This run uses the IHP SG13G2 PDK with a modified .lib file. The gates' delay, capacitance and power values were changed, so the results differ from those of the original IHP SG13G2. The other PDK files (.lef, .gds, wire RC) are unchanged.

--- config.mk ---
export PLATFORM = ihp-sg13g2
export DESIGN_NAME = if_fetch_unit_flat
export DESIGN_NICKNAME = d
export VERILOG_FILES = /design/src/rtl/if_fetch_unit_if.sv /design/src/rtl/if_fetch_unit.sv /design/src/flat_wrapper.sv
export SDC_FILE = /design/constraint.sdc
export NUM_CORES = 1
export LEC_CHECK = 0
export ABC_CLOCK_PERIOD_IN_PS = 2900
export BUFFER_PORTS_ARGS = -buffer_cell sg13g2_buf_2
export CAP_MARGIN = 20
export CORE_UTILIZATION = 55
export DETAILED_ROUTE_END_ITERATION = 12
export LIB_FILES = /design/modified/sg13g2_stdcell_typ_1p20V_25C.lib
export PLACE_DENSITY = 0.78
export SKIP_LAST_GASP = 1
export SYNTH_ARGS = -nofsm -noshare
export SYNTH_HDL_FRONTEND = slang
export SYNTH_SLANG_ARGS = --single-unit
--- constraint.sdc ---
create_clock -name clk -period 2.9 [get_ports clk]
set_input_delay 0.725 -clock clk [delete_from_list [all_inputs] [get_ports clk]]
set_output_delay 0.725 -clock clk [all_outputs]
set_load 0.02 [all_outputs]
--- src/rtl/if_fetch_unit_if.sv ---
// Signal bundle between the IF fetch unit, the instruction memory and the
// IF/ID register. The fetch unit takes the master side; the surrounding
// pipeline/memory environment takes the slave side.
interface if_fetch_unit_if #(
  parameter int ADDR_WIDTH = 10,
  parameter int DATA_WIDTH = 32
);
  // instruction memory port
  logic [ADDR_WIDTH-1:0] imem_addr;
  logic [DATA_WIDTH-1:0] imem_data;
  logic                  imem_addr_valid;
  // control-flow redirect from later stages
  logic                  redirect_valid;
  logic [31:0]           redirect_pc;
  // IF/ID handshake
  logic                  id_ready;
  logic                  if_valid;
  logic [DATA_WIDTH-1:0] if_instr;
  logic [31:0]           if_pc;
  logic                  if_fault;

  modport master (
    output imem_addr,
    input  imem_data,
    input  imem_addr_valid,
    input  redirect_valid,
    input  redirect_pc,
    input  id_ready,
    output if_valid,
    output if_instr,
    output if_pc,
    output if_fault
  );

  modport slave (
    input  imem_addr,
    output imem_data,
    output imem_addr_valid,
    output redirect_valid,
    output redirect_pc,
    output id_ready,
    input  if_valid,
    input  if_instr,
    input  if_pc,
    input  if_fault
  );
endinterface

--- src/rtl/if_fetch_unit.sv ---
// IF-stage fetch engine. Owns the PC, drives the IMEM word address every
// cycle, tracks the fixed 2-cycle IMEM latency with a 2-stage tag pipeline and
// buffers returned instructions in a FIFO_DEPTH-entry FIFO feeding the IF/ID
// valid/ready handshake. A redirect flushes both the FIFO and in-flight tags.
// Optional performance counters are built when IF_PERF_CNT_EN is defined;
// otherwise perf_fetched/perf_stall are tied to zero.
module if_fetch_unit #(
  parameter int          ADDR_WIDTH = 10,
  parameter int          DATA_WIDTH = 32,
  parameter logic [31:0] RESET_PC   = 32'h0000_0000,
  parameter int          FIFO_DEPTH = 4
) (
  input  logic            clk,
  input  logic            rst_n,
  if_fetch_unit_if.master bus,
  output logic [31:0]     perf_fetched,
  output logic [31:0]     perf_stall
);
  localparam int PTR_W = $clog2(FIFO_DEPTH);
  localparam int CNT_W = PTR_W + 1;
  localparam int OCC_W = CNT_W + 1;
  localparam logic [DATA_WIDTH-1:0] NOP_INSTR = DATA_WIDTH'(32'h0000_0013);

  // A fetch faults when IMEM flags the address or the PC lies above the IMEM window.
  function automatic logic fetch_fault(input logic [31:0] pc, input logic range_ok);
    return !range_ok || ((pc >> (ADDR_WIDTH + 2)) != 32'd0);
  endfunction

  // PC and in-flight tag pipeline (stage 1 = issued last cycle, stage 2 = data arriving now)
  logic [31:0] pc_r;
  logic        s1_valid_r;
  logic [31:0] s1_pc_r;
  logic        s2_valid_r;
  logic [31:0] s2_pc_r;

  // instruction buffer
  logic [DATA_WIDTH-1:0] fifo_instr_r [FIFO_DEPTH];
  logic [31:0]           fifo_pc_r    [FIFO_DEPTH];
  logic                  fifo_fault_r [FIFO_DEPTH];
  logic [PTR_W-1:0]      wr_ptr_r;
  logic [PTR_W-1:0]      rd_ptr_r;
  logic [CNT_W-1:0]      count_r;

  logic [OCC_W-1:0]      occupancy_s;
  logic                  issue_s;
  logic                  push_s;
  logic                  pop_s;
  logic                  if_valid_s;
  logic                  push_fault_s;
  logic [DATA_WIDTH-1:0] push_instr_s;
  logic [31:0]           redirect_target_s;

  assign redirect_target_s = bus.redirect_pc & 32'hFFFF_FFFC;
  assign bus.imem_addr     = pc_r[ADDR_WIDTH+1:2];

  // Credit check, push/pop decisions and the data captured on a response
  always_comb begin
    occupancy_s  = {1'b0, count_r} + OCC_W'(s1_valid_r) + OCC_W'(s2_valid_r);
    issue_s      = (occupancy_s < OCC_W'(FIFO_DEPTH)) && !bus.redirect_valid;
    push_s       = s2_valid_r && !bus.redirect_valid;
    if_valid_s   = (count_r != {CNT_W{1'b0}}) && !bus.redirect_valid;
    pop_s        = if_valid_s && bus.id_ready;
    push_fault_s = fetch_fault(s2_pc_r, bus.imem_addr_valid);
    if (push_fault_s) begin
      push_instr_s = NOP_INSTR;
    end else begin
      push_instr_s = bus.imem_data;
    end
  end

  // Head-of-FIFO presentation; zeros whenever nothing is offered
  always_comb begin
    bus.if_valid = if_valid_s;
    if (if_valid_s) begin
      bus.if_instr = fifo_instr_r[rd_ptr_r];
      bus.if_pc    = fifo_pc_r[rd_ptr_r];
      bus.if_fault = fifo_fault_r[rd_ptr_r];
    end else begin
      bus.if_instr = {DATA_WIDTH{1'b0}};
      bus.if_pc    = 32'd0;
      bus.if_fault = 1'b0;
    end
  end

  // PC advance and latency-tracking tags; redirect reloads PC and kills all tags
  always_ff @(posedge clk or negedge rst_n) begin
    if (!rst_n) begin
      pc_r       <= RESET_PC;
      s1_valid_r <= 1'b0;
      s1_pc_r    <= 32'd0;
      s2_valid_r <= 1'b0;
      s2_pc_r    <= 32'd0;
    end else if (bus.redirect_valid) begin
      pc_r       <= redirect_target_s;
      s1_valid_r <= 1'b0;
      s2_valid_r <= 1'b0;
    end else begin
      s1_valid_r <= issue_s;
      s1_pc_r    <= pc_r;
      s2_valid_r <= s1_valid_r;
      s2_pc_r    <= s1_pc_r;
      if (issue_s) begin
        pc_r <= pc_r + 32'd4;
      end else begin
        pc_r <= pc_r;
      end
    end
  end

  // Instruction FIFO: enqueue responses, dequeue on handshake, flush on redirect
  always_ff @(posedge clk or negedge rst_n) begin
    if (!rst_n) begin
      wr_ptr_r <= {PTR_W{1'b0}};
      rd_ptr_r <= {PTR_W{1'b0}};
      count_r  <= {CNT_W{1'b0}};
      for (int i = 0; i < FIFO_DEPTH; i++) begin
        fifo_instr_r[i] <= {DATA_WIDTH{1'b0}};
        fifo_pc_r[i]    <= 32'd0;
        fifo_fault_r[i] <= 1'b0;
      end
    end else if (bus.redirect_valid) begin
      wr_ptr_r <= {PTR_W{1'b0}};
      rd_ptr_r <= {PTR_W{1'b0}};
      count_r  <= {CNT_W{1'b0}};
    end else begin
      if (push_s) begin
        fifo_instr_r[wr_ptr_r] <= push_instr_s;
        fifo_pc_r[wr_ptr_r]    <= s2_pc_r;
        fifo_fault_r[wr_ptr_r] <= push_fault_s;
        wr_ptr_r               <= wr_ptr_r + PTR_W'(1);
      end else begin
        wr_ptr_r <= wr_ptr_r;
      end
      if (pop_s) begin
        rd_ptr_r <= rd_ptr_r + PTR_W'(1);
      end else begin
        rd_ptr_r <= rd_ptr_r;
      end
      case ({push_s, pop_s})
        2'b10:   count_r <= count_r + CNT_W'(1);
        2'b01:   count_r <= count_r - CNT_W'(1);
        default: count_r <= count_r;
      endcase
    end
  end

`ifdef IF_PERF_CNT_EN
  logic [31:0] perf_fetched_r;
  logic [31:0] perf_stall_r;

  // Free-running event counters; survive redirects, wrap at 2^32
  always_ff @(posedge clk or negedge rst_n) begin
    if (!rst_n) begin
      perf_fetched_r <= 32'd0;
      perf_stall_r   <= 32'd0;
    end else begin
      if (pop_s) begin
        perf_fetched_r <= perf_fetched_r + 32'd1;
      end else begin
        perf_fetched_r <= perf_fetched_r;
      end
      if (if_valid_s && !bus.id_ready) begin
        perf_stall_r <= perf_stall_r + 32'd1;
      end else begin
        perf_stall_r <= perf_stall_r;
      end
    end
  end

  assign perf_fetched = perf_fetched_r;
  assign perf_stall   = perf_stall_r;
`else
  assign perf_fetched = 32'd0;
  assign perf_stall   = 32'd0;
`endif

endmodule
--- src/flat_wrapper.sv ---
// flat-port wrapper written by rule: the top's interface ports become plain ports
module if_fetch_unit_flat 
#(
  parameter int          ADDR_WIDTH = 10,
  parameter int          DATA_WIDTH = 32,
  parameter logic [31:0] RESET_PC   = 32'h0000_0000,
  parameter int          FIFO_DEPTH = 4
)
  (clk, rst_n, perf_fetched, perf_stall, bus_imem_addr, bus_imem_data, bus_imem_addr_valid, bus_redirect_valid, bus_redirect_pc, bus_id_ready, bus_if_valid, bus_if_instr, bus_if_pc, bus_if_fault);
  if_fetch_unit_if #(.ADDR_WIDTH(ADDR_WIDTH), .DATA_WIDTH(DATA_WIDTH)) bus_i ();
  input  logic clk;
  input  logic rst_n;
  output logic [31:0] perf_fetched;
  output logic [31:0] perf_stall;
  output wire logic [$bits(bus_i.imem_addr)-1:0] bus_imem_addr;
  input wire logic [$bits(bus_i.imem_data)-1:0] bus_imem_data;
  input wire logic [$bits(bus_i.imem_addr_valid)-1:0] bus_imem_addr_valid;
  input wire logic [$bits(bus_i.redirect_valid)-1:0] bus_redirect_valid;
  input wire logic [$bits(bus_i.redirect_pc)-1:0] bus_redirect_pc;
  input wire logic [$bits(bus_i.id_ready)-1:0] bus_id_ready;
  output wire logic [$bits(bus_i.if_valid)-1:0] bus_if_valid;
  output wire logic [$bits(bus_i.if_instr)-1:0] bus_if_instr;
  output wire logic [$bits(bus_i.if_pc)-1:0] bus_if_pc;
  output wire logic [$bits(bus_i.if_fault)-1:0] bus_if_fault;
  assign bus_imem_addr = bus_i.imem_addr;
  assign bus_i.imem_data = bus_imem_data;
  assign bus_i.imem_addr_valid = bus_imem_addr_valid;
  assign bus_i.redirect_valid = bus_redirect_valid;
  assign bus_i.redirect_pc = bus_redirect_pc;
  assign bus_i.id_ready = bus_id_ready;
  assign bus_if_valid = bus_i.if_valid;
  assign bus_if_instr = bus_i.if_instr;
  assign bus_if_pc = bus_i.if_pc;
  assign bus_if_fault = bus_i.if_fault;
  if_fetch_unit #(.ADDR_WIDTH(ADDR_WIDTH), .DATA_WIDTH(DATA_WIDTH), .RESET_PC(RESET_PC), .FIFO_DEPTH(FIFO_DEPTH)) u_core (.clk(clk), .rst_n(rst_n), .bus(bus_i), .perf_fetched(perf_fetched), .perf_stall(perf_stall));
endmodule
--- ihp-sg13g2_excerpts/config.mk ---
# From ihp-sg13g2/config.mk (excerpt)
# A value set with ?= is a default, which the design's own settings replace.
export DONT_USE_CELLS += \
sg13g2_lgcp_1 \
sg13g2_sighold \
sg13g2_slgcp_1 \
sg13g2_dfrbp_2
export MIN_ROUTING_LAYER    ?= Metal2
export MAX_ROUTING_LAYER    ?= Metal5
--- ihp-sg13g2_excerpts/tech.lef ---
# From ihp-sg13g2/lef/sg13g2_tech.lef (excerpt)
LAYER Metal1
  TYPE ROUTING ;
  DIRECTION HORIZONTAL ;
  PITCH 0.42 ;
  WIDTH 0.16 ;
END Metal1
LAYER Metal2
  TYPE ROUTING ;
  DIRECTION VERTICAL ;
  PITCH 0.48 ;
  WIDTH 0.20 ;
END Metal2
LAYER Metal3
  TYPE ROUTING ;
  DIRECTION HORIZONTAL ;
  PITCH 0.42 ;
  WIDTH 0.20 ;
END Metal3
LAYER Metal4
  TYPE ROUTING ;
  DIRECTION VERTICAL ;
  PITCH 0.48 ;
  WIDTH 0.20 ;
END Metal4
LAYER Metal5
  TYPE ROUTING ;
  DIRECTION HORIZONTAL ;
  PITCH 0.42 ;
  WIDTH 0.20 ;
END Metal5
# From ihp-sg13g2/lef/sg13g2_stdcell.lef (excerpt)
SITE CoreSite
  CLASS CORE ;
  SIZE 0.48 BY 3.78 ;
END CoreSite
--- ihp-sg13g2_excerpts/setRC.tcl ---
# From ihp-sg13g2/setRC.tcl (excerpt)
# Resistance in kohm and capacitance in pF, per um of wire. Final timing uses extracted values instead.
set_layer_rc -layer Metal2 -resistance 2.53519E-03 -capacitance 1.69121E-04
set_layer_rc -layer Metal3 -resistance 1.54329E-03 -capacitance 1.82832E-04
set_layer_rc -layer Metal4 -resistance 6.31424E-04 -capacitance 1.66454E-04
set_layer_rc -layer Metal5 -resistance 6.84051E-04 -capacitance 8.57431E-05
set_wire_rc -signal -resistance 2.07259E-03 -capacitance 1.73072E-04
set_wire_rc -clock -resistance 2.48603E-03 -capacitance 1.44812E-04
--- ihp-sg13g2_excerpts/modified/cells.lib ---
/* modified .lib (not the original values) */
/* An excerpt, not the whole library; the values are the modified ones that the flow read. Cells:
   for some kinds of gate, the type with the most total area after synthesis of run 1. It also
   covers part of the worst setup path after synthesis of run 1. Some of that path's arcs have their
   delay table, with only the index points near the path's slews and loads. The other tables are
   samples, cut to their first index points. Other cells, attributes and tables are omitted. */
/* /design/modified/sg13g2_stdcell_typ_1p20V_25C.lib (modified) */
library (sg13g2_stdcell_typ_1p20V_25C) {
  delay_model : table_lookup;
  capacitive_load_unit (1,pf);
  leakage_power_unit : "1pW";
  time_unit : "1ns";
  voltage_unit : "1V";
  input_threshold_pct_fall : 50;
  input_threshold_pct_rise : 50;
  nom_voltage : 1.2;
  output_threshold_pct_fall : 50;
  output_threshold_pct_rise : 50;
  slew_lower_threshold_pct_fall : 20;
  slew_lower_threshold_pct_rise : 20;
  slew_upper_threshold_pct_fall : 80;
  slew_upper_threshold_pct_rise : 80;
  power_lut_template (POWER_7x7ds1) {
    variable_1 : input_transition_time;
    variable_2 : total_output_net_capacitance;
  }
  lu_table_template (TIMING_DELAY_7x7ds1) {
    variable_1 : input_net_transition;
    variable_2 : total_output_net_capacitance;
  }
  power_lut_template (passive_POWER_7x1ds1) {
    variable_1 : input_transition_time;
  }
  cell (sg13g2_a21oi_1) {
    area : 9.072;
    cell_leakage_power : 69.831;
    pin (Y) {
      direction : "output";
      function : "!((A1*A2)+B1)";
      max_capacitance : 0.3;
      timing () {
        related_pin : "A1";
        timing_sense : negative_unate;
        timing_type : combinational;
        cell_rise (TIMING_DELAY_7x7ds1) {
          index_1 ("0.0186, 0.0966, 0.174");
          index_2 ("0.001, 0.0234");
          values ( \
            "0.0436265, 0.166194", \
            "0.0675625, 0.196381", \
            "0.080665, 0.22176" \
          );
        }
      }
    }
    pin (A1) {
      direction : "input";
      capacitance : 0.0039181;
    }
    pin (A2) {
      direction : "input";
      capacitance : 0.00396434;
    }
    pin (B1) {
      direction : "input";
      capacitance : 0.00374178;
    }
  }
  cell (sg13g2_and2_1) {
    area : 9.072;
    cell_leakage_power : 63.3006;
    pin (X) {
      direction : "output";
      function : "(A*B)";
      max_capacitance : 0.3;
      timing () {
        related_pin : "A";
        timing_sense : positive_unate;
        timing_type : combinational;
        cell_rise (TIMING_DELAY_7x7ds1) {
          index_1 ("0.0186, 0.0966, 0.174, 0.3294, 0.6408");
          index_2 ("0.001, 0.0234, 0.039");
          values ( \
            "0.0815459, 0.166151, 0.219906", \
            "0.121139, 0.206941, 0.260603", \
            "0.147122, 0.23394, 0.287879", \
            "0.183843, 0.274249, 0.327887", \
            "0.232808, 0.332147, 0.385654" \
          );
        }
      }
    }
    pin (A) {
      direction : "input";
      capacitance : 0.00287309;
    }
    pin (B) {
      direction : "input";
      capacitance : 0.00286582;
    }
  }
  cell (sg13g2_buf_1) {
    area : 7.2576;
    cell_leakage_power : 66.1902;
    pin (X) {
      direction : "output";
      function : "A";
      max_capacitance : 0.3;
      timing () {
        related_pin : "A";
        timing_sense : positive_unate;
        timing_type : combinational;
        cell_rise (TIMING_DELAY_7x7ds1) {
          index_1 ("0.0186, 0.0966, 0.174, 0.3294");
          index_2 ("0.0234, 0.039, 0.0648, 0.108");
          values ( \
            "0.122234, 0.168424, 0.244668, 0.372027", \
            "0.158182, 0.204448, 0.280571, 0.408125", \
            "0.181026, 0.227204, 0.303456, 0.430839", \
            "0.214866, 0.260957, 0.336865, 0.464099" \
          );
        }
        cell_fall (TIMING_DELAY_7x7ds1) {
          index_1 ("0.0186, 0.0966, 0.174");
          index_2 ("0.0234, 0.039, 0.0648");
          values ( \
            "0.114364, 0.15134, 0.212178", \
            "0.150664, 0.18771, 0.248597", \
            "0.173272, 0.210433, 0.271482" \
          );
        }
      }
    }
    pin (A) {
      direction : "input";
      capacitance : 0.00203705;
    }
  }
  cell (sg13g2_dfrbpq_1) {
    area : 48.9888;
    cell_leakage_power : 178.681;
    pin (Q) {
      direction : "output";
      function : "IQ";
      max_capacitance : 0.3;
      timing () {
        related_pin : "CLK";
        timing_sense : non_unate;
        timing_type : rising_edge;
        cell_rise (TIMING_DELAY_7x7ds1) {
          index_1 ("0.0186, 0.0966");
          index_2 ("0.001, 0.0234, 0.039");
          values ( \
            "0.204769, 0.290238, 0.346982", \
            "0.253987, 0.34021, 0.397106" \
          );
        }
      }
    }
    pin (CLK) {
      direction : "input";
      capacitance : 0.00376676;
      internal_power () {
        rise_power (passive_POWER_7x1ds1) {
          index_1 ("0.0186, 0.0966");
          values ( \
            "0.0122619, 0.0118332" \
          );
        }
      }
    }
    pin (D) {
      direction : "input";
      capacitance : 0.00193068;
    }
    pin (RESET_B) {
      direction : "input";
      capacitance : 0.00691786;
    }
    ff (IQ,IQN) {
      clear : "RESET_B'";
      clocked_on : "CLK";
      next_state : "D";
    }
  }
  cell (sg13g2_inv_1) {
    area : 5.4432;
    cell_leakage_power : 25.8313;
    pin (Y) {
      direction : "output";
      function : "!(A)";
      max_capacitance : 0.3;
      timing () {
        related_pin : "A";
        timing_sense : negative_unate;
        timing_type : combinational;
        cell_rise (TIMING_DELAY_7x7ds1) {
          index_1 ("0.0186, 0.0966, 0.174");
          index_2 ("0.001, 0.0234");
          values ( \
            "0.0168631, 0.0696155", \
            "0.0326634, 0.104451", \
            "0.0405566, 0.132045" \
          );
        }
      }
    }
    pin (A) {
      direction : "input";
      capacitance : 0.0030395;
    }
  }
  cell (sg13g2_mux2_1) {
    area : 18.144;
    cell_leakage_power : 115.779;
    pin (X) {
      direction : "output";
      function : "(!S*A0)+(S*A1)";
      max_capacitance : 0.3;
      timing () {
        related_pin : "A0";
        timing_sense : positive_unate;
        timing_type : combinational;
        cell_rise (TIMING_DELAY_7x7ds1) {
          index_1 ("0.0186, 0.0966");
          index_2 ("0.001, 0.0234");
          values ( \
            "0.108867, 0.206182", \
            "0.157805, 0.255578" \
          );
        }
      }
      internal_power () {
        related_pin : "S";
        rise_power (POWER_7x7ds1) {
          index_1 ("0.0186, 0.0966, 0.174");
          index_2 ("0.001, 0.0234, 0.039");
          values ( \
            "0.011346, 0.0118217, 0.0118561", \
            "0.0112318, 0.0116834, 0.0117564", \
            "0.0111928, 0.0115559, 0.0116329" \
          );
        }
      }
    }
    pin (A0) {
      direction : "input";
      capacitance : 0.00347569;
    }
    pin (A1) {
      direction : "input";
      capacitance : 0.00360576;
    }
    pin (S) {
      direction : "input";
      capacitance : 0.00631289;
    }
  }
  cell (sg13g2_nand2_1) {
    area : 7.2576;
    cell_leakage_power : 35.7481;
    pin (Y) {
      direction : "output";
      function : "!(A*B)";
      max_capacitance : 0.3;
      timing () {
        related_pin : "A";
        timing_sense : negative_unate;
        timing_type : combinational;
        cell_rise (TIMING_DELAY_7x7ds1) {
          index_1 ("0.0186, 0.0966, 0.174");
          index_2 ("0.001, 0.0234");
          values ( \
            "0.0258985, 0.0990207", \
            "0.0498244, 0.147645", \
            "0.0617644, 0.186171" \
          );
        }
      }
      internal_power () {
        related_pin : "B";
        rise_power (POWER_7x7ds1) {
          index_1 ("0.0186, 0.0966, 0.174");
          index_2 ("0.001, 0.0234");
          values ( \
            "0.00140025, 0.00150616", \
            "0.00129074, 0.00140844", \
            "0.00137425, 0.00136417" \
          );
        }
      }
    }
    pin (A) {
      direction : "input";
      capacitance : 0.00314566;
    }
    pin (B) {
      direction : "input";
      capacitance : 0.00324615;
    }
  }
  cell (sg13g2_nor2_1) {
    area : 7.2576;
    cell_leakage_power : 39.8033;
    pin (Y) {
      direction : "output";
      function : "!(A+B)";
      max_capacitance : 0.3;
      timing () {
        related_pin : "A";
        timing_sense : negative_unate;
        timing_type : combinational;
        cell_rise (TIMING_DELAY_7x7ds1) {
          index_1 ("0.0186, 0.0966");
          index_2 ("0.001, 0.0234");
          values ( \
            "0.0583076, 0.240355", \
            "0.0911987, 0.283616" \
          );
        }
      }
    }
    pin (A) {
      direction : "input";
      capacitance : 0.00307109;
    }
    pin (B) {
      direction : "input";
      capacitance : 0.00294825;
    }
  }
  cell (sg13g2_o21ai_1) {
    area : 9.072;
    cell_leakage_power : 70.9184;
    pin (Y) {
      direction : "output";
      function : "!((A1+A2)*B1)";
      max_capacitance : 0.3;
      timing () {
        related_pin : "A1";
        timing_sense : negative_unate;
        timing_type : combinational;
        cell_rise (TIMING_DELAY_7x7ds1) {
          index_1 ("0.0186, 0.0966, 0.174");
          index_2 ("0.001, 0.0234, 0.039");
          values ( \
            "0.104273, 0.348858, 0.516335", \
            "0.148743, 0.39941, 0.567328", \
            "0.177659, 0.442673, 0.611206" \
          );
        }
      }
    }
    pin (A1) {
      direction : "input";
      capacitance : 0.003911;
    }
    pin (A2) {
      direction : "input";
      capacitance : 0.0038751;
    }
    pin (B1) {
      direction : "input";
      capacitance : 0.00372317;
    }
  }
  cell (sg13g2_or2_1) {
    area : 9.072;
    cell_leakage_power : 47.1069;
    pin (X) {
      direction : "output";
      function : "(A+B)";
      max_capacitance : 0.3;
      timing () {
        related_pin : "A";
        timing_sense : positive_unate;
        timing_type : combinational;
        cell_rise (TIMING_DELAY_7x7ds1) {
          index_1 ("0.0186, 0.0966");
          index_2 ("0.001, 0.0234, 0.039");
          values ( \
            "0.072713, 0.15782, 0.213848", \
            "0.120654, 0.206436, 0.262533" \
          );
        }
      }
    }
    pin (A) {
      direction : "input";
      capacitance : 0.00254281;
    }
    pin (B) {
      direction : "input";
      capacitance : 0.00236603;
    }
  }
  cell (sg13g2_tielo) {
    area : 7.2576;
    cell_leakage_power : 22.5607;
    pin (L_LO) {
      direction : "output";
      function : "0";
    }
  }
  cell (sg13g2_xor2_1) {
    area : 14.5152;
    cell_leakage_power : 70.2305;
    pin (X) {
      direction : "output";
      function : "(A^B)";
      max_capacitance : 0.3;
      timing () {
        related_pin : "A";
        timing_sense : non_unate;
        timing_type : combinational;
        cell_rise (TIMING_DELAY_7x7ds1) {
          index_1 ("0.0186, 0.0966, 0.174");
          index_2 ("0.001, 0.0234");
          values ( \
            "0.0781058, 0.253587", \
            "0.116162, 0.29761", \
            "0.139451, 0.334668" \
          );
        }
      }
    }
    pin (A) {
      direction : "input";
      capacitance : 0.00677942;
    }
    pin (B) {
      direction : "input";
      capacitance : 0.00606002;
    }
  }
}
The following results are with the modified .lib, not the original.
Cells and area after synthesis of run 1, for the excerpt's cell types
- instances and area (cell type ; count ; total area (µm²)):
    dfrbpq_1 ; 351 ; 17195.1
    mux2_1 ; 175 ; 3175.2
    nand2_1 ; 185 ; 1342.7
    o21ai_1 ; 146 ; 1324.5
    buf_1 ; 181 ; 1313.6
    and2_1 ; 71 ; 644.1
    nor2_1 ; 45 ; 326.6
    a21oi_1 ; 22 ; 199.6
    xor2_1 ; 12 ; 174.2
    inv_1 ; 11 ; 59.9
    or2_1 ; 3 ; 27.2
    tielo ; 1 ; 7.3
    types not in the excerpt (20) ; 190 ; 3868.1
    total ; 1393 ; 29658.0

Cell delays on the worst setup path before layout of run 1
OpenSTA, ideal clock, no wires.
- path kind: input to output
- arrival at the input port: 0.7250 ns
- arc by arc (cell type ; timing arc ; edges ; input slew (ns) ; fanout ; output load (pF) ; arc delay (ns) ; arrival at the output (ns)):
    buf_1 ; A -> X ; fall -> fall ; 0.0000 ; 10 ; 0.0292 ; 0.1196 ; 0.8446
    inv_1 ; A -> Y ; fall -> rise ; 0.1029 ; 5 ; 0.0144 ; 0.0770 ; 0.9216
    and2_1 ; A -> X ; rise -> rise ; 0.0646 ; 2 ; 0.0054 ; 0.1218 ; 1.0434
    buf_1 ; A -> X ; rise -> rise ; 0.0458 ; 10 ; 0.0239 ; 0.1362 ; 1.1796
    buf_1 ; A -> X ; rise -> rise ; 0.1120 ; 10 ; 0.0459 ; 0.2293 ; 1.4089
    and2_1 ; A -> X ; rise -> rise ; 0.2063 ; 1 ; 0.0200 ; 0.2290 ; 1.6379
- data arrival time: 1.6379 ns
- required time: 2.1750 ns
- setup slack: 0.5371 ns

The following results are with the modified .lib, not the original.
==> summary.md, run 1 <==
| Metric | Value |
|---|---|
| Outcome | `finished clean` |
| Hpwl dp | `39,000 um` |
| Worst VDD drop | `5.37 mV` |
| Top cell type's share of synthesized area | `58.0%` |
| Post-route ant nets | `0` |
| RSZ-0062 raised after global routing | `false` |
| Reg clk slew, reported paths | `0.03 ns` |
| Ys Warns | `1` |
| Post_cts resized | `0` |
| Max-fanout violation count | `0` |
| Synth unique cells | `32` |
| Metal4 wire len | `657 um` |
| Period utilisation layout | `89.7%` |
| Die width | `267 um` |
| Grt Metal2 use | `22.9%` |
| Fin. Hold Viols | `0` |
| Clock Sinks | `351` |
| Post-DP Area | `31,500 um2` |
| Pwr Total | `13,500 uW` |
| # nets final | `1,724` |
| Routing usage on Metal3 | `14.8%` |
| First-pass GRT wire length | `79,900 um` |
| Total GRT Usage | `9.23%` |
| Yosys top cell by area | `dfrbpq_1` |
| PortBufs | `140` |
| Worst-Skew Late Latency | `0.33 ns` |
| Synth Flop Type | `dfrbpq_1` |
| Total I/O pin count | `209` |
| Skew final | `0.0106 ns` |
| Initial Utilization | `55.5%` |
| CTS Buf Count | `53` |
| Number of synthesized register bits | `351` |
| Critical path class | `reg2out` |
| Slew Limit Fails | `0` |
| Share of layout cells above drive strength 1 | `14.7%` |
| Number of max-cap violations | `0` |
| Tapcells | `0` |
| Top post-synthesis cells by area | `dfrbpq_1 58%, mux2_1 11%, mux4_1 8.1%` |
| Clock buffer depth | `3` |
| TritonCTS clock tree | `built` |
| Area growth, synth to finish | `14.3%` |
| Routed WL per cell | `31.0 um` |
| Worst slack, placed | `0.320 ns` |
| Initial antenna violation count | `0` |
| Synth Area per Inst | `21.3 um2` |
| Critical Path RT | `2.17 ns` |
| Final instance area | `33,900 um2` |
| H-tree levels | `3` |
| Ant. Diodes | `0` |
| Worst-path fanout max | `8` |
| GR peak layer | `Metal2` |
| Root buffer cell | `buf_8` |
| Largest net degree at the start of global routing | `9` |
| Die area | `71,400 um2` |
| DRT iter0 DRCs | `459` |
| Metal4 usage | `0.0420%` |
| Placed cells | `1,600` |
| Via density | `6.41` |
| Pleak | `0.611 uW` |
| Final wirelength | `51,400 um` |
| Setup crit end kind | `output port` |
| Worst Slack Setup Final | `0.297 ns` |
| Metal2 WL | `28,100 um` |
| Die Ht | `267 um` |
| Residual DRC count | `0` |
| Pwr per Cell Area | `397 nW/um2` |
| Num rows | `61` |
| Worst EP arrival | `1.88 ns` |
| Hold WC Path Type | `reg2reg` |
| Total gr overflow | `0` |
| Synthesized cell area | `29,700 um2` |
| Placer congestion estimate | `0.537` |
| Drt pass-1 iters | `5` |
| FMAX | `0.384 GHz` |
| Fin Setup TNS | `0 ns` |
| Core Area | `53,500 um2` |
| Post-CTS Setup Bufs | `0` |
| Setup violators final | `0` |
| Register area share after synthesis | `58.0%` |
| Non-filler cells, final | `1,658` |
| Tmin final | `2.60 ns` |
| Metal3 routed wirelength | `22,700 um` |
| Count of hold buffers inserted by post-cts repair | `0` |
| Startpoint types | `flop` |
| DR vias | `10,629` |
| Vias in the first global route | `11,456` |
| Slew @ Worst Pin | `0.564 ns` |
| Max_slew headroom | `77.5%` |
| Mapped Cells | `1,393` |
## critical path, stage by stage (launching register included)
cell and delay [ns]:
dfrbpq_1 0.34, or3_1 0.23, and2_1 0.24, buf_1 0.27, buf_1 0.21, and2_1 0.15
buf_2 0.11
## cells by family (layout without fill, tap and decap cells)
group | count (synthesis) | count (layout) | synth area share, %
other | 1 | 66 | 0.0245
AO/OA/AOI/OAI | 182 | 182 | 5.77
buffers and inverters | 223 | 423 | 5.83
flip-flops | 351 | 351 | 58.0
AND/OR/NAND/NOR | 379 | 379 | 10.7
XOR/XNOR | 19 | 19 | 0.930
multiplexers | 238 | 238 | 18.8
## Yosys cell counts (2+ instances only)
library cell,count
mux2_1,175
buf_1,181
o21ai_1,146
xnor2_1,7
a21oi_1,22
nor2b_2,3
nand2b_1,5
nand4_1,12
buf_2,24
nor2_1,45
a22oi_1,4
or3_1,2
nand3_1,14
and3_1,12
nor2b_1,5
and4_1,6
mux4_1,63
inv_1,11
dfrbpq_1,351
buf_8,4
buf_4,3
or2_1,3
nor3_1,10
and2_1,71
nand2_1,185
a221oi_1,9
nor4_1,4
xor2_1,12
## power breakdown
part	internal (uW)	total (uW)	switching, uW
Combinational	653	1080	430
Clock	2480	3980	1510
Sequential	8080	8400	314
Total	11200	13500	2250
## registers in the layout (all words and copies together) (netlist names), 3 cells and up
| register | flops |
|---|---|
| u_core.fifo_instr_r | 128 |
| u_core.fifo_pc_r | 120 |
| u_core.pc_r | 30 |
| u_core.s1_pc_r | 30 |
| u_core.s2_pc_r | 30 |
| u_core.fifo_fault_r | 4 |
| u_core.count_r | 3 |
## stage by stage
step           hold WS, ns  utilization [%]
2_1_floorplan        0.365                -
3_3_place_gp         0.377             58.9
3_5_place_dp         0.390             58.9
4_1_cts              0.400             63.4
5_1_grt              0.406             63.4
6_report             0.397             63.4
## path summary, 6_finish.rpt
kind,slack [ns],end,cells after the start,start
min,0.40,u_core.s1_pc_r[31],2,u_core.s1_pc_r[31]
max reg2reg,0.59,u_core.fifo_instr_r[14],7,u_core.s2_pc_r[28]
min reg2reg,0.40,u_core.s1_pc_r[31],2,u_core.s1_pc_r[31]
min in group asynchronous,0.81,u_core.s1_pc_r[15],2,rst_n
max,0.30,bus_if_instr[28],6,u_core.count_r[0]
max in group asynchronous,1.38,u_core.fifo_instr_r[30],4,rst_n
## per-layer routing
layer,share of wire [%],up-vias
Metal1,-,5554
Metal2,55,4958
Metal3,44,117
Metal4,1.3,0
Metal5,0,-
## area by class of cell
cell class / instances / area [um2]
multi-input combinational: 818 / 10700
timing repair buffer: 354 / 3030
fill: 2395 / 19600
inverter: 11 / 59.9
tie: 66 / 479
clock buffer: 58 / 2400
sequential: 351 / 17200
## placed cells by master, fill, tap and decap left out
cell type / synthesis / layout
or2_1: 3 / 3
o21ai_1: 146 / 146
a21o_1: 1 / 1
a221oi_1: 9 / 9
mux4_1: 63 / 63
mux2_1: 175 / 175
buf_8: 4 / 13
nor3_1: 10 / 10
inv_1: 11 / 11
or3_1: 2 / 2
xor2_1: 12 / 12
nor3_2: 1 / 1
nand3_1: 14 / 14
nand4_1: 12 / 12
and3_1: 12 / 12
dfrbpq_1: 351 / 351
nor4_1: 4 / 4
nor2b_2: 3 / 3
nor2b_1: 5 / 5
nor4_2: 1 / 1
nand2b_1: 5 / 5
and2_1: 71 / 71
buf_2: 24 / 164
tielo: 1 / 66
xnor2_1: 7 / 7
buf_16: 0 / 48
buf_1: 181 / 173
buf_4: 3 / 14
nor2_1: 45 / 45
and4_1: 6 / 6
a21oi_1: 22 / 22
a22oi_1: 4 / 4
nand2_1: 185 / 185
Note: power is estimated with default switching activity, not from simulation.
==> run 2: changes to the inputs <==
ABC_CLOCK_PERIOD_IN_PS = 2750   (was 2900)
REMOVE_ABC_BUFFERS = 1   (was unset)
clock period = 2.75 ns   (was 2.9 ns; I/O delays follow)
The following results are with the modified .lib, not the original.
==> run 2 against run 1 <==
  * Via count up 0.91%
  * Power up 5.4%
  * Design area down 0.10%
  * Worst hold slack worse by 0.0049 ns
  * Utilization down 0.065 points
  * First-iteration DRC count up 6.3%
  * Critical path type unchanged
  * Critical endpoint is now bus_if_instr[9]
==> summary.md, run 2 (synthesized netlist as in run 1, its figures left out) <==
| Metric | Value |
|---|---|
| RSZ-0062 raised after global routing | `false` |
| Total GRT Usage | `9.36% (+0.14 points)` |
| CP max stage cell | `mux4_1` |
| Hpwl dp | `39,500 um (+1.2%)` |
| Die Ht | `267 um (unchanged)` |
| Fin. Hold Viols | `0 (unchanged)` |
| Worst stage delay on the critical path | `0.41 ns (+0.07 ns)` |
| Max_slew headroom | `75.8% (-1.7 points)` |
| Placer congestion estimate | `0.578 (+7.7%)` |
| Worst Path Buf+Inv | `3 (unchanged)` |
| Setup violators final | `0 (unchanged)` |
| Clock Sinks | `351 (unchanged)` |
| Number of max-cap violations | `0 (unchanged)` |
| Worst Hold End | `u_core.s2_valid_r` |
| Largest regs | `u_core.fifo_instr_r (128), u_core.fifo_pc_r (120)` |
| Commonest non-fill, non-tap cell in the layout | `dfrbpq_1` |
| Skew final | `0.00872 ns (-0.00192 ns)` |
| Pwr per Cell Area | `419 nW/um2 (+5.5%)` |
| Placed cells | `1,600 (unchanged)` |
| Critical path class | `reg2out` |
| Post-CTS Setup Bufs | `0 (unchanged)` |
| Worst VDD drop | `11.2 mV (+110%)` |
| Pleak | `0.608 uW (-0.54%)` |
| Largest net degree at the start of global routing | `9 (unchanged)` |
| Worst EP arrival | `1.91 ns (+0.03 ns)` |
| Drt pass-1 iters | `4 (-1)` |
| Hold Crit Start | `u_core.s1_valid_r` |
| Crit Reg-Reg Startpoint | `u_core.pc_r[5]` |
| Highest-count cells in the layout ignoring fill and taps | `351 x dfrbpq_1, 185 x nand2_1, 175 x mux2_1, 175 x buf_1, 166 x buf_2` |
| Count of hold buffers inserted by post-cts repair | `0 (unchanged)` |
| CTS Buf Count | `53 (unchanged)` |
| First-pass GRT wire length | `81,100 um (+1.6%)` |
| H-tree levels | `3 (unchanged)` |
| Reg clk slew, reported paths | `0.03 ns (about the same)` |
| Num rows | `61 (unchanged)` |
| Initial antenna violation count | `0 (unchanged)` |
| Tapcells | `0 (unchanged)` |
| Max reg flops | `128 (unchanged)` |
| R2R Setup Slk | `0.47 ns (-0.12 ns)` |
| Worst-path fanout max | `7 (-1)` |
| Setup crit end kind | `output port` |
| Ant. Diodes | `0 (unchanged)` |
| Worst hold slack | `0.392 ns (-0.00490 ns)` |
| Slew Limit Fails | `0 (unchanged)` |
| Core Area | `53,500 um2 (unchanged)` |
| Period utilisation layout | `94.6%` |
| Slew @ Worst Pin | `0.607 ns (+0.0428 ns)` |
| # nets final | `1,724 (unchanged)` |
| Vias in the first global route | `11,533 (+0.67%)` |
| Hold Crit Depth | `1 (-1)` |
| Initial Utilization | `55.5% (unchanged)` |
| Reg2reg end | `u_core.pc_r[15]` |
| Total gr overflow | `0 (unchanged)` |
| Critical Path RT | `2.06 ns (-0.11 ns)` |
| Startpoint types | `flop` |
| Tmin final | `2.60 ns` |
| DR vias | `10,726 (+0.91%)` |
| Die area | `71,400 um2 (unchanged)` |
| Post-route ant nets | `0 (unchanged)` |
| Die width | `267 um (unchanged)` |
| Routed WL per cell | `31.5 um (+1.8%)` |
| DRT iter0 DRCs | `488 (+6.3%)` |
| Critical path's top delay family | `buffers and inverters` |
| Non-filler cells, final | `1,658 (unchanged)` |
| TritonCTS clock tree | `built` |
| Top reg by flops | `u_core.fifo_instr_r` |
| PortBufs | `140 (unchanged)` |
| Clock buffer depth | `3 (unchanged)` |
| Crit path cell chain | `buf_1, buf_2, mux4_1, and2_1, buf_2` |
| Outcome | `finished clean` |
| Via density | `6.47 (+0.91%)` |
| Worst path most repeated cell | `buf_2` |
| Area growth, synth to finish | `14.2%` |
| Final wirelength | `52,300 um (+1.8%)` |
| Worst-Skew Late Latency | `0.33 ns (about the same)` |
| Hold WC Path Type | `reg2reg` |
| R2R depth | `6 (-1)` |
| Max-fanout violation count | `0 (unchanged)` |
| Total I/O pin count | `209 (unchanged)` |
| Worst slack, placed | `0.116 ns (-0.204 ns)` |
| FMAX | `0.384 GHz` |
| Fin Setup TNS | `0 ns (unchanged)` |
| Worst Slack Setup Final | `0.148 ns (-0.149 ns)` |
| Root buffer cell | `buf_8` |
| Residual DRC count | `0 (unchanged)` |
| Share of layout cells above drive strength 1 | `14.6% (-0.12 points)` |
-- run 2: cell types whose count changed in the layout (fill, tap and decap cells not counted) --
cell / before / now
buf_1: 173 / 175
buf_2: 164 / 166
buf_4: 14 / 11
buf_8: 13 / 12
-- run 2: how the worst max path moves through the flow --
stage,start,end,slack (ns),cells past startpoint
final,u_core.rd_ptr_r[0],bus_if_instr[9],0.15,5
after global routing,u_core.rd_ptr_r[0],bus_if_instr[9],0.01,5
after CTS,u_core.rd_ptr_r[0],bus_if_instr[9],0.09,5
after detailed placement,bus_redirect_valid,bus_if_instr[16],0.12,8
after global placement,bus_redirect_valid,bus_if_instr[6],0.17,8
after floorplan,u_core.rd_ptr_r[0],bus_if_fault,-2.16,2
-- run 2: cell type report --
type / instances / area [um2]
Inverter: 11 / 59.9
Sequential cell: 351 / 17200
Clock buffer: 58 / 2400
Fill cell: 2455 / 19600
Multi-Input combinational cell: 818 / 10700
Timing Repair Buffer: 354 / 2990
Tie cell: 66 / 479
-- run 2: metrics by stage --
| stage | util, % | power, uW | cell area [um2] |
|---|---|---|---|
| final | 63.3 | 14200 | 33900 |
| after global routing | 63.3 | 14500 | 33900 |
| after CTS | 63.3 | 14200 | 33900 |
| after detailed placement | 58.8 | 10100 | 31500 |
| after global placement | 58.8 | 10000 | 31500 |
| after floorplan | - | 9730 | 28500 |
-- run 2: timing repair --
| item | CTS | global route |
|---|---|---|
| gates resized for setup | 0 | 1 |
| hold endpoints to repair | 0 | 0 |
| endpoints found under the setup margin | 0 | 6 |
-- run 2: worst reg2reg max path, delay by kind of cell (launching register included) --
kind	cells	stage delay [ns]
flip-flops	1	0.33
AO/OA/AOI/OAI	1	0.15
XOR/XNOR	1	0.19
AND/OR/NAND/NOR	3	1.15
buffers and inverters	1	0.27
-- run 2: per-layer routing --
layer	track usage (%)	wire, um
Metal3	15.2	23500
Metal5	0	0
Metal2	23.0	28200
Metal4	0.0240	585
-- run 2: where the power goes --
group	internal, uW	switching, uW
Clock	2610	1590
Combinational	688	458
Sequential	8520	322
Total	11800	2370
==> run 3: changes to the inputs <==
CORE_UTILIZATION = 58   (was 55)
PLACE_DENSITY = 0.82   (was 0.78)
SKIP_CTS_REPAIR_TIMING = 1   (was unset)
TNS_END_PERCENT = 20   (was unset)
The following results are with the modified .lib, not the original.
==> run 3 against run 2 <==
  * Critical path depth up 1
  * Wire length increased by 0.56%
  * Final cell count increased by 0.12%
  * Largest power group unchanged
  * Critical endpoint is now bus_if_instr[24]
  * Fmax shrank 1.0%
  * Sequential power is essentially flat
  * Register-to-register slack better by 0.03 ns
  * Design area grew 0.11%
==> summary.md, run 3 (synthesized netlist as in run 1, its figures left out) <==
| Metric | Value |
|---|---|
| Outcome | `finished clean` |
| Ant. Diodes | `0 (unchanged)` |
| Residual DRC count | `0 (unchanged)` |
| Die width | `261 um (-2.3%)` |
| Worst-Skew Late Latency | `0.33 ns (about the same)` |
| Tapcells | `0 (unchanged)` |
| Fin. Hold Viols | `0 (unchanged)` |
| Hold Crit Start | `u_core.fifo_instr_r[34]` |
| Core Area | `50,300 um2 (-5.9%)` |
| Placer congestion estimate | `0.561 (-3.0%)` |
| Routed WL per cell | `31.7 um (+0.44%)` |
| Clock buffer depth | `3 (unchanged)` |
| # nets final | `1,726 (+0.12%)` |
| Total I/O pin count | `209 (unchanged)` |
| Setup crit end kind | `output port` |
| Initial Utilization | `58.9% (+3.5 points)` |
| Worst slack, placed | `0.230 ns (+0.114 ns)` |
| Share of layout cells above drive strength 1 | `15.2% (+0.58 points)` |
| FMAX | `0.380 GHz (-1.0%)` |
| Worst-path fanout max | `8 (+1)` |
| Crit path cell chain | `buf_8, buf_2, buf_1, mux4_1, and2_1, buf_2` |
| Pwr per Cell Area | `419 nW/um2 (about the same)` |
| Root buffer cell | `buf_8` |
| Critical path's top delay family | `buffers and inverters` |
| Area growth, synth to finish | `14.3%` |
| Largest net degree at the start of global routing | `9 (unchanged)` |
| Max reg flops | `128 (unchanged)` |
| Worst stage delay on the critical path | `0.46 ns (+0.05 ns)` |
| Hold WC Path Type | `reg2reg` |
| Worst EP arrival | `1.94 ns (+0.03 ns)` |
| Worst Path Buf+Inv | `4 (+1)` |
| DR vias | `10,838 (+1.0%)` |
| Metal2 WL | `28,300 um (+0.12%)` |
| Largest regs | `u_core.fifo_instr_r (128), u_core.fifo_pc_r (120)` |
| Crit Reg-Reg Startpoint | `u_core.s2_pc_r[24]` |
| RSZ-0062 raised after global routing | `false` |
| CTS Buf Count | `53 (unchanged)` |
| Top reg by flops | `u_core.fifo_instr_r` |
| CP max stage cell | `mux4_1` |
| Total gr overflow | `0 (unchanged)` |
| Worst hold slack | `0.398 ns (+0.00570 ns)` |
| H-tree levels | `3 (unchanged)` |
| Max-fanout violation count | `0 (unchanged)` |
| DRT iter0 DRCs | `530 (+8.6%)` |
| Startpoint types | `flop` |
| Metal3 routed wirelength | `23,500 um (+0.32%)` |
| Final instance area | `33,900 um2 (+0.11%)` |
| Pwr Total | `14,200 uW (about the same)` |
| Period utilisation layout | `95.6% (+0.99 points)` |
| Critical path class | `reg2out` |
| TritonCTS clock tree | `built` |
| Max_slew headroom | `76.8% (+1.0 points)` |
| Final wirelength | `52,600 um (+0.56%)` |
| Worst VDD drop | `5.83 mV (-48%)` |
| Worst path most repeated cell | `buf_2` |
| Hpwl dp | `39,500 um (about the same)` |
| Post-DP Area | `31,500 um2 (+0.12%)` |
| Initial antenna violation count | `0 (unchanged)` |
| Number of max-cap violations | `0 (unchanged)` |
| Highest-count cells in the layout ignoring fill and taps | `351 x dfrbpq_1, 185 x nand2_1, 177 x buf_2` |
| Vias in the first global route | `11,626 (+0.81%)` |
| Slew @ Worst Pin | `0.582 ns (-0.0250 ns)` |
| Setup violators final | `0 (unchanged)` |
| Pleak | `0.536 uW (-12%)` |
| Die Ht | `261 um (-2.3%)` |
| Tmin final | `2.63 ns (+0.0272 ns)` |
| Via density | `6.53 (+0.92%)` |
| Drt pass-1 iters | `4 (unchanged)` |
| Total GRT Usage | `9.94% (+0.58 points)` |
| PortBufs | `140 (unchanged)` |
| Num rows | `59 (-3.3%)` |
| Slew Limit Fails | `0 (unchanged)` |
| Worst Slack Setup Final | `0.121 ns (-0.0272 ns)` |
| Die area | `68,200 um2 (-4.5%)` |
| Post-route ant nets | `0 (unchanged)` |
| First-pass GRT wire length | `82,000 um (+1.0%)` |
| Clock Sinks | `351 (unchanged)` |
| Critical Path RT | `2.06 ns (about the same)` |
| Commonest non-fill, non-tap cell in the layout | `dfrbpq_1` |
| Metal4 wire len | `769 um (+31%)` |
| Reg clk slew, reported paths | `0.03 ns (about the same)` |
| Worst setup startpoint | `u_core.rd_ptr_r[0]` |
| Skew final | `0.0105 ns (+0.00180 ns)` |
run 3: cell types whose count changed in the layout (fill, tap and decap cells not counted):
cell / before / now
buf_4: 11 / 9
buf_1: 175 / 167
buf_2: 166 / 177
buf_8: 12 / 13
run 3: per-stage QoR:
stage	TNS (ns)	util, %	std cells
after CTS	0	67.4	1660
after detailed placement	0	62.6	1602
final	0	67.4	1660
after global placement	0	62.6	1602
after floorplan	-265.69	-	1246
after global routing	0	67.4	1660
run 3: area by class of cell:
type	instances	area [um2]
clock buffers	58	2400
fillers	2125	16400
inverters	11	59.9
multi-input cells	818	10700
flip-flops and latches	351	17200
tie cells	66	479
repair buffers	356	3030
run 3: power by group:
part           switching (uW)  internal (uW)  total, uW
combinational             456            690       1150
clock                    1590           2610       4200
sequential                328           8520       8850
total                    2370          11800      14200
run 3: layer usage:
metal / share of wire, % / global-route usage [%]
Metal5: 0 / 0
Metal2: 54 / 24.8
Metal4: 1.5 / 0.0886
Metal3: 45 / 15.8
run 3: path summary, 6_finish.rpt:
path | endpoint | slack [ns] | depth (start not counted)
max in group asynchronous | u_core.fifo_instr_r[6] | 1.27 | 4
min in group asynchronous | u_core.s1_pc_r[22] | 0.75 | 2
hold / removal | u_core.fifo_instr_r[34] | 0.40 | 2
hold reg to reg | u_core.fifo_instr_r[34] | 0.40 | 2
setup reg to reg | u_core.fifo_instr_r[76] | 0.50 | 7
setup / recovery | bus_if_instr[24] | 0.12 | 6
run 3: worst register-to-register path: stages, from the launching register on:
cell      delay, ns
dfrbpq_1       0.33
nor4_1         0.42
nand2_1        0.15
nor3_1         0.15
buf_2          0.23
buf_1          0.26
nand2_1        0.25
o21ai_1        0.24
